## src/rtl/regfile_scan.sv

```systemverilog
// regfile_scan -- walks every register address of a register file.
//
// DUMP  (mode=0): reads each register through the read port, one per READ
//                 cycle, and offers (index, data) on a valid/ready stream.
// CLEAR (mode=1): drives the write port with zero, one register per cycle.
//
// Ports
//   clk, reset         rising-edge clock, synchronous active-high reset
//   start, mode        scan request and scan kind, sampled only in IDLE
//   busy, done         scan in progress / one-cycle completion pulse
//   rd_reg, rd_data    register file read port (rd_data combinational)
//   wt_reg, wt_data,
//   reg_write          register file write port (wt_data is always zero)
//   out_valid,
//   out_ready,
//   out_index,
//   out_data           dump stream; a word moves on an edge with valid&ready
//
// Every output is a register: each one is loaded on the edge that enters
// the state where it has to be visible, so rd_reg already holds the index
// during READ and wt_reg/reg_write already hold the target during CLEAR.
// NUM_REGS must not exceed 2**ADDR_W.
module regfile_scan #(
   parameter int ADDR_W   = 5,
   parameter int DATA_W   = 32,
   parameter int NUM_REGS = 32
) (
   input  logic              clk,
   input  logic              reset,
   input  logic              start,
   input  logic              mode,
   output logic              busy,
   output logic              done,
   output logic [ADDR_W-1:0] rd_reg,
   input  logic [DATA_W-1:0] rd_data,
   output logic [ADDR_W-1:0] wt_reg,
   output logic [DATA_W-1:0] wt_data,
   output logic              reg_write,
   output logic              out_valid,
   input  logic              out_ready,
   output logic [ADDR_W-1:0] out_index,
   output logic [DATA_W-1:0] out_data
);

   typedef enum logic [2:0] {IDLE, READ, SEND, CLEAR, DONE} stateT;

   // Terminal index; the counter stops here, so no address >= NUM_REGS is
   // ever driven and the counter never wraps.
   localparam logic [ADDR_W-1:0] LAST_IDX = ADDR_W'(NUM_REGS - 1);

   stateT             state;
   logic [ADDR_W-1:0] index;
   logic [ADDR_W-1:0] nextIdx;

   assign nextIdx = index + 1'b1;

   always_ff @(posedge clk) begin
      if (reset) begin
         state     <= IDLE;
         index     <= '0;
         busy      <= 1'b0;
         done      <= 1'b0;
         rd_reg    <= '0;
         wt_reg    <= '0;
         wt_data   <= '0;
         reg_write <= 1'b0;
         out_valid <= 1'b0;
         out_index <= '0;
         out_data  <= '0;
      end else begin
         done    <= 1'b0;
         wt_data <= '0;
         case (state)
            IDLE: begin
               // mode is only looked at here, which is what latches it for
               // the whole scan; start elsewhere is ignored.
               if (start) begin
                  index <= '0;
                  busy  <= 1'b1;
                  if (mode) begin
                     state     <= CLEAR;
                     wt_reg    <= '0;
                     reg_write <= 1'b1;
                  end else begin
                     state  <= READ;
                     rd_reg <= '0;
                  end
               end
            end

            READ: begin
               // rd_reg == index during this cycle, so rd_data is reg[index].
               out_data  <= rd_data;
               out_index <= index;
               out_valid <= 1'b1;
               state     <= SEND;
            end

            SEND: begin
               // out_valid is always 1 here; out_ready alone completes it.
               if (out_ready) begin
                  out_valid <= 1'b0;
                  if (index == LAST_IDX) begin
                     state <= DONE;
                     busy  <= 1'b0;
                     done  <= 1'b1;
                  end else begin
                     index  <= nextIdx;
                     rd_reg <= nextIdx;
                     state  <= READ;
                  end
               end
            end

            CLEAR: begin
               // The write for wt_reg happens on the edge leaving this cycle.
               if (index == LAST_IDX) begin
                  reg_write <= 1'b0;
                  state     <= DONE;
                  busy      <= 1'b0;
                  done      <= 1'b1;
               end else begin
                  index  <= nextIdx;
                  wt_reg <= nextIdx;
               end
            end

            DONE: state <= IDLE;

            default: state <= IDLE;
         endcase
      end
   end

endmodule

```

## config.mk

```make
export PLATFORM = ihp-sg13g2
export DESIGN_NAME = regfile_scan
export DESIGN_NICKNAME = d
export VERILOG_FILES = /design/src/rtl/regfile_scan.sv
export SDC_FILE = /design/constraint.sdc
export NUM_CORES = 1
export LEC_CHECK = 0
export ABC_CLOCK_PERIOD_IN_PS = 1200
export BUFFER_PORTS_ARGS = -buffer_cell sg13g2_buf_2
export CAP_MARGIN = 25
export CORE_MARGIN = 25
export CORE_UTILIZATION = 38
export DETAILED_ROUTE_END_ITERATION = 16
export PLACE_DENSITY = 0.76
export REMOVE_ABC_BUFFERS = 1
export SLEW_MARGIN = 20
export SYNTH_ARGS = -nofsm -noshare
export SYNTH_HDL_FRONTEND = slang
export SYNTH_SLANG_ARGS = --single-unit
```

## constraint.sdc

```tcl
create_clock -name clk -period 1.2 [get_ports clk]
set_clock_uncertainty 0.15 [all_clocks]
set_input_delay 0 -clock clk [delete_from_list [all_inputs] [get_ports clk]]
set_output_delay 0 -clock clk [all_outputs]
set_load 0.01 [all_outputs]
```

Word-level counts from Yosys, hierarchy flattened
Index checks and enable logic that the tools add are counted.

word-level totals
  bits in registers = 59

cells by class
  multiplexer cells = 31
  reduce and logical (&&, ||, !) cells = 11
  equal/unequal tests = 11
  $add $sub $neg = 1

operators by type and width
  kind                 number
  $mux 5               9
  $pmux 5 s2           2
  $pmux 5 s3           1
  $ne 2x2->1 const B   7
  $mux 3               4
  $pmux 3 s4           1
  $mux 1               9
  $reduce_and 4->1     2
  $eq 3x2->1 const B   2
  $pmux 1 s2           3
  $reduce_and 3->1     2
  $reduce_bool 2->1    3
  $add 5x1->5 const B  1
  $eq 5x5->1 const B   1
  $reduce_and 5->1     1
  $eq 3x1->1 const B   1
  $logic_not 3->1      1
  $pmux 1 s3           1
  $reduce_bool 3->1    1
  $mux 2               1
  $reduce_and 2->1     1

Longest topological paths before layout
Gate-level depths: netlist of the first run.

  word-level depth = 4
  mapped depth = 7
  gate-level depth less buffers = 4

Worst setup path after synthesis of the first run
Ideal clock, no wire load.

  path type = register to register
  start = reg index[0]
  end = reg rd_reg[2]
  data required time = 928 ps
  path slack = 53 ps
  cell stages (with the launch flop) = 6
  data arrival time = 876 ps
  path buffers = 1
  path through = dfrbpq_1 > buf_16 > and4_2 > nand2_2 > a21oi_2 > mux2_1

between the ends
  longest elaborated chain between the ends = 4
  elaborated cells between the ends (all ways) = 7
  those cells by class = add/sub (1); eq/ne (2); mux (3); reduce/logical (1)

RTL lines
  item                      line  source
  start: declaration        52    logic [ADDR_W-1:0] index;
  start signal: assignment  108   index <= nextIdx;
  start signal: assignment  123   index <= nextIdx;
  $add 5x1->5               55    assign nextIdx = index + 1'b1;
  $mux 5                    103   if (index == LAST_IDX) begin
  $mux 5                    101   if (out_ready) begin
  $pmux 5 s2                73    case (state)
  end signal: assignment    109   rd_reg <= nextIdx;
  end: declaration          34    output logic [ADDR_W-1:0] rd_reg,

Parallel ways exist; a longest one is shown, timed or not. The select of a mux whose other input is x is not followed.
A chain may end at the register's enable or synchronous reset.

Final worst setup path of the first run
  start = reg index[2]
  end = reg rd_reg[1]

between the ends
  longest elaborated chain between the ends = 3

RTL lines
  item                        line
  $eq 5x5->1                  103
  $ne 2x2->1 (no line)        --
  $reduce_and 5->1 (no line)  --

Every way passes these cells.

==> out/results.txt, run 1 <==
Post-route DRC: 0
drt pass-1 iters: 4
remaining global-route overflow: 0
DP Worst Slack: 13.97 ps
max-fanout violation count: 1
Num CTS Buffers: 17
status: finished, violations left
synth top area cells: dfrbpq_1, nand2_1, a21oi_1, buf_1, nor2b_1
Metal4 Use GR: 0%
Min-Delay Path Class: primary input to register
Metal2 WL: 7287 um
Pint: 4.013 mW
Finish-stage setup viols: 0
routed vias/inst: 4.880
placement row count: 30
Worst Setup Path Type: register to register
die footprint: 27,960 sq um
Crit. End Element: register
clock power share: 32.7%
Placed Cells: 480
first-pass GRT wire length: 20,220 um
worst endpoint required time: 1260 ps
Metal3 WL post-DR: 6113 um
Logic pwr share: 9.9%
Max Slew Vio Count: 0
final std cells w/o fill: 540
Metal4 Wirelength: 139 um
Max Cap Viol: 0
crit-path max FO: 5
max FFs per register: 32
Fin. Hold Viols: 0
Min Clock Period, post-route: 1142 ps
Starting Density: 39.47%
via count: 2,635
DIE WIDTH: 167.2 um
IO Count: 120
Max stage delay on crit path: 230 ps
antenna violations before repair: 0
H-tree depth: 4
violated checks: fanout limit
most area-hungry cell type in the Yosys netlist: dfrbpq_1
global route hottest layer: Metal2
Final period util: 95.14%
synthesized flop and latch total: 59
largest net degree at the start of global routing: 17
layout net count: 574
maximum root-to-sink buffer count: 2
Avg Cell Area, Syn: 16.36 sq um
critical-path cell list: and4_2 -> nand2_2 -> a21oi_2 -> mux2_1
# diodes: 0
TNS Setup: 0 ps
Max Fclk: 0.8759 GHz
Root Buffer: buf_4
number of port buffers: 87
Placed Area: 6476 sq um
Clock transition at path regs: 30 ps
Iter 0 DRT Violations: 123
grt Metal3 use: 10.30%
Pwr Density: 650.0 nW/um^2
register share of total power: 57.4%
wire per inst: 25.07 um
grt Metal2 use: 16.65%
Post-Route WL: 13,540 um
# clock sinks: 59
Biggest register: out_data
setup slack after layout: 58.26 ps
number of global-route vias before repair: 2,784
Critical Path Start Type: register
layout cell share with drive strength beyond 1: 23.33%
CP top delay family: simple AND/OR/NAND/NOR gates
Seq/Total Area, Yosys: 55.37%
GP Congestion: 0.5960
Leak: 403.9 nW
Buf+Inv Stages, Crit Path: 0
die height: 167.2 um
Main synth FF type: dfrbpq_1
Finished Core Util: 56.86%
Clock Latency Late Sink: 330 ps
sw frac: 17.90%
Warnings, synthesis: 1
Synth-to-Final Area Change: 44.07%
CORE AREA: 13,230 sq um
Netlist cell types: 33
All-Layer GR Usage: 6.561%
Antenna Nets Post-Route: 0
post-synth top area share: 55.37%
Peak VDD IR: 8.741 mV
critical-path cell with the highest stage delay: and4_2
Post-Synthesis Cells: 319
Max transition margin: 91.32%
tap cells: 0
Syn Std Cell Area: 5220 sq um
DPL Wire Length: 10,280 um
Psw: 0.8750 mW
final instance area: 7521 sq um
Arr. time, crit path: 1200 ps
TritonCTS clock tree: built
worst slew pin tran: 217.6 ps
worst reg2reg max path: stages (launching register included):
cell and delay (ps):
dfrbpq_1 210, and4_2 230, nand2_2 90, a21oi_2 150
mux2_1 200
cell type report:
| class | count | area [sq um] |
|---|---|---|
| repair buffers | 160 | 1689 |
| clock buffers | 17 | 391.9 |
| tie cells | 91 | 660.4 |
| flip-flops and latches | 59 | 2898 |
| inverters | 4 | 23.59 |
| clock inverters | 5 | 27.22 |
| multi-input cells | 204 | 1831 |
| fillers | 720 | 5706 |
path summary, 6_finish.rpt:
| path | startpoint | end | slack, ps | cells after the start |
|---|---|---|---|---|
| worst max-delay path | index[2]$_SDFFE_PP0P_ | rd_reg[1]$_SDFFE_PP0P_ | 60 | 4 |
| worst min-delay path | rd_data[12] | out_data[12]$_SDFFE_PP0P_ | 70 | 4 |
| worst min register to register | out_data[23]$_SDFFE_PP0P_ | out_data[23]$_SDFFE_PP0P_ | 150 | 2 |
| worst max register to register | index[2]$_SDFFE_PP0P_ | rd_reg[1]$_SDFFE_PP0P_ | 60 | 4 |
Yosys cell counts, types with 2 or more instances:
cell type	instances
buf_1	40
nand4_1	2
or2_1	4
nand2b_1	7
mux2_1	4
nand3b_1	5
nand3_1	9
a21oi_1	48
nor3_1	6
nor4_1	2
nor2_1	10
nand2_1	78
dfrbpq_1	59
a21o_1	2
buf_8	3
nor2b_1	10
a221oi_1	4
xor2_1	3
buf_2	6
inv_1	3
or2_2	2
per-layer routing:
layer,part of all wire [%],vias to the layer above
Metal5,0,-
Metal4,1.0,0
Metal3,45,22
Metal2,54,1194
Metal1,-,1419
through the flow:
stage	power [mW]	hold WS [ps]
after floorplan	3.012	-97.28
after global placement	3.208	20.03
after detailed placement	3.220	26.43
after CTS	4.898	50.31
after global routing	5.070	49.76
final	4.888	69.49
power by group through the flow:
stage                     sequential (mW)  clock (mW)  combinational (mW)
after global routing                 2.81        1.72               0.539
after CTS                            2.80        1.63               0.467
after detailed placement             2.83           0               0.391
after global placement               2.82           0               0.385
after floorplan                      2.84           0               0.173
final                                2.81        1.60               0.484
kinds of logic after synthesis:
kind of cell / count (synthesis) / share of synthesized area (%)
compound gates: 57 / 10.60
xor+xnor: 3 / 0.8342
buf+inv: 54 / 9.281
flops: 59 / 55.37
mux: 4 / 1.390
other cells: 2 / 0.2781
simple gates: 140 / 22.25
cells in the final DEF (no fill, tap or decap), types with 10 or more instances in the layout:
cell type and instances:
buf_2 94, nand2_1 78, tiehi 59, dfrbpq_1 55
a21oi_1 48, dlygate4sd3_1 36, tielo 32, buf_1 27
buf_8 17, nor2b_1 10, nor2_1 10
what timing repair did:
action | CTS | global route
hold buffers | 36 | 0
pin swaps | 0 | 2
resized for setup | 1 | 9
setup buffers | 0 | 2
hold endpoints to repair | 52 | 0
endpoints found under the setup margin | 1 | 44
No activity file was read; power rests on OpenSTA's default activity.
==> inputs of run 2 (changes only) <==
Settings changed: CTS_BUF_LIST set to sg13g2_buf_8 sg13g2_buf_16.
==> run 2 against run 1 <==
Net effect: the flow still finishes with violations (fanout limit); final cell count unchanged; count of clock-buffer cells in the layout stayed put; register-to-register slack worse by 50 ps; sequential power about the same; die area unchanged; clock power increased by 71%; via count rose by 2.0%; maximum frequency is 4.1% lower; non-clock buffer count stayed put; critical endpoint is now index[3]$_SDFFE_PP0P_.
==> out/results.txt, run 2 (synthesized netlist as in run 1, its figures left out) <==
largest net degree at the start of global routing: 17 (unchanged)
Synth-to-Final Area Change: 50.82%
critical-path cell list: and4_2 -> a221oi_1 -> buf_2 -> nand3b_1 -> a21oi_1
max-fanout violation count: 1 (unchanged)
Starting Density: 39.47% (unchanged)
most frequent cells in the layout: buf_2, nand2_1, tiehi, dfrbpq_1, a21oi_1
crit-path max FO: 6 (+1)
maximum root-to-sink buffer count: 2 (unchanged)
Post-route DRC: 0 (unchanged)
wire per inst: 25.72 um (+2.6%)
IO Count: 120 (unchanged)
# clock sinks: 59 (unchanged)
status: finished, violations left
via count: 2,687 (+2.0%)
worst slew pin tran: 193.3 ps (-24.28 ps)
first-pass GRT wire length: 20,360 um (+0.71%)
Fin. Hold Viols: 0 (unchanged)
DPL Wire Length: 10,280 um (unchanged)
Finish-stage setup viols: 0 (unchanged)
Pwr Density: 767.1 nW/um^2 (+18%)
total power: 6.039 mW (+24%)
Min-Delay Path Class: primary input to register
Critical Path Start Type: register
worst endpoint required time: 1200 ps (-60 ps)
Antenna Nets Post-Route: 0 (unchanged)
Max Cap Viol: 0 (unchanged)
DIE WIDTH: 167.2 um (unchanged)
layout net count: 574 (unchanged)
Min Clock Period, post-route: 1190 ps (+48.27 ps)
die height: 167.2 um (unchanged)
fillers: 674 (-6.4%)
Worst Setup Path Type: register to register
TritonCTS clock tree: built
Root Buffer: buf_8
commonest non-fill, non-tap cell in the layout: buf_2
Metal2 WL: 7466 um (+2.5%)
Crit. End Element: register
Num CTS Buffers: 17 (unchanged)
Placed Area: 6476 sq um (unchanged)
H-tree depth: 4 (unchanged)
Max Fclk: 0.8403 GHz (-4.1%)
die footprint: 27,960 sq um (unchanged)
Clock Latency Late Sink: 290 ps (-40 ps)
antenna violations before repair: 0 (unchanged)
Metal4 Wirelength: 152 um (+9.4%)
max FFs per register: 32 (unchanged)
# diodes: 0 (unchanged)
GP Congestion: 0.5960 (unchanged)
Final period util: 99.17% (+4.0 points)
Post-Route WL: 13,890 um (+2.6%)
Max stage delay on crit path: 240 ps (about the same)
tap cells: 0 (unchanged)
final instance area: 7873 sq um (+4.7%)
Leak: 396.6 nW (-1.8%)
CORE AREA: 13,230 sq um (unchanged)
drt pass-1 iters: 4 (unchanged)
Iter 0 DRT Violations: 109 (-11%)
number of port buffers: 87 (unchanged)
violated checks: fanout limit
CP top delay family: simple AND/OR/NAND/NOR gates
All-Layer GR Usage: 6.662% (+0.10 points)
remaining global-route overflow: 0 (unchanged)
Clock transition at path regs: 30 ps (about the same)
Arr. time, crit path: 1190 ps (about the same)
critical-path cell with the highest stage delay: dfrbpq_1
Max transition margin: 92.29% (+0.97 points)
routed vias/inst: 4.976 (+2.0%)
Max Slew Vio Count: 0 (unchanged)
layout cell share with drive strength beyond 1: 23.33% (unchanged)
Biggest register: out_data
Peak VDD IR: 8.176 mV (-6.5%)
Buf+Inv Stages, Crit Path: 1 (+1)
number of global-route vias before repair: 2,778 (-0.22%)
placement row count: 30 (unchanged)
Metal3 WL post-DR: 6272 um (+2.6%)
## run 2: cell count changes in the layout (fill, tap and decap cells not counted)
| cell | delta |
|---|---|
| buf_16 | +16 |
| buf_8 | -15 |
| buf_4 | -2 |
| buf_2 | +1 |
## run 2: layout make-up
type	instances	area (sq um)	area share, %
flip-flops and latches	59	2898	36.81
multi-input cells	204	1831	23.25
repair buffers	160	1684	21.39
clock buffers	17	749.3	9.518
tie cells	91	660.4	8.389
clock inverters	5	27.22	0.3457
inverters	4	23.59	0.2996
## run 2: final timing paths
| kind | start | to | slack, ps | cells after the start |
|---|---|---|---|---|
| setup / recovery | index[0]$_SDFFE_PP0P_ | index[3]$_SDFFE_PP0P_ | 10 | 5 |
| hold / removal | reset | out_valid$_SDFFE_PP0P_ | 90 | 3 |
| setup reg to reg | index[0]$_SDFFE_PP0P_ | index[3]$_SDFFE_PP0P_ | 10 | 5 |
| hold reg to reg | out_data[23]$_SDFFE_PP0P_ | out_data[23]$_SDFFE_PP0P_ | 150 | 2 |
## run 2: through the flow
stage / setup TNS [ps] / utilization, % / std cells / hold WS, ps / worst slack, ps
6_report: 0 / 59.52 / 540 / 92.62 / 9.987
5_1_grt: -175.0 / 59.52 / 540 / 91.57 / -38.84
3_5_place_dp: 0 / 48.96 / 480 / 26.43 / 13.97
2_1_floorplan: -10880 / - / 358 / -97.28 / -289.8
3_3_place_gp: 0 / 48.96 / 480 / 20.03 / 49.42
4_1_cts: 0 / 59.29 / 538 / 86.56 / 10.14
## run 2: timing repair
item	4_1_cts	5_1_grt
pin swaps	0	2
setup buffers	0	2
endpoints found under the hold margin	49	0
setup endpoints to repair	1	42
hold buffers	36	0
gates resized for setup	1	8
## run 2: layer usage
metal | share of wire (%) | GRT usage, %
Metal2 | 54 | 16.57
Metal4 | 1.1 | 0
Metal5 | 0 | 0
Metal3 | 45 | 10.72
## run 2: worst reg2reg max path, stage delays in order, from the launching register on
cell and delay (ps):
dfrbpq_1 240, and4_2 230, a221oi_1 80, buf_2 120
nand3b_1 120, a21oi_1 110
## run 2: power by group
part           internal, mW  total, mW  switching, mW
Sequential             2.77       2.81         0.0357
Clock                  2.00       2.74          0.740
Combinational         0.225      0.486          0.261
Total                  5.00       6.04           1.04
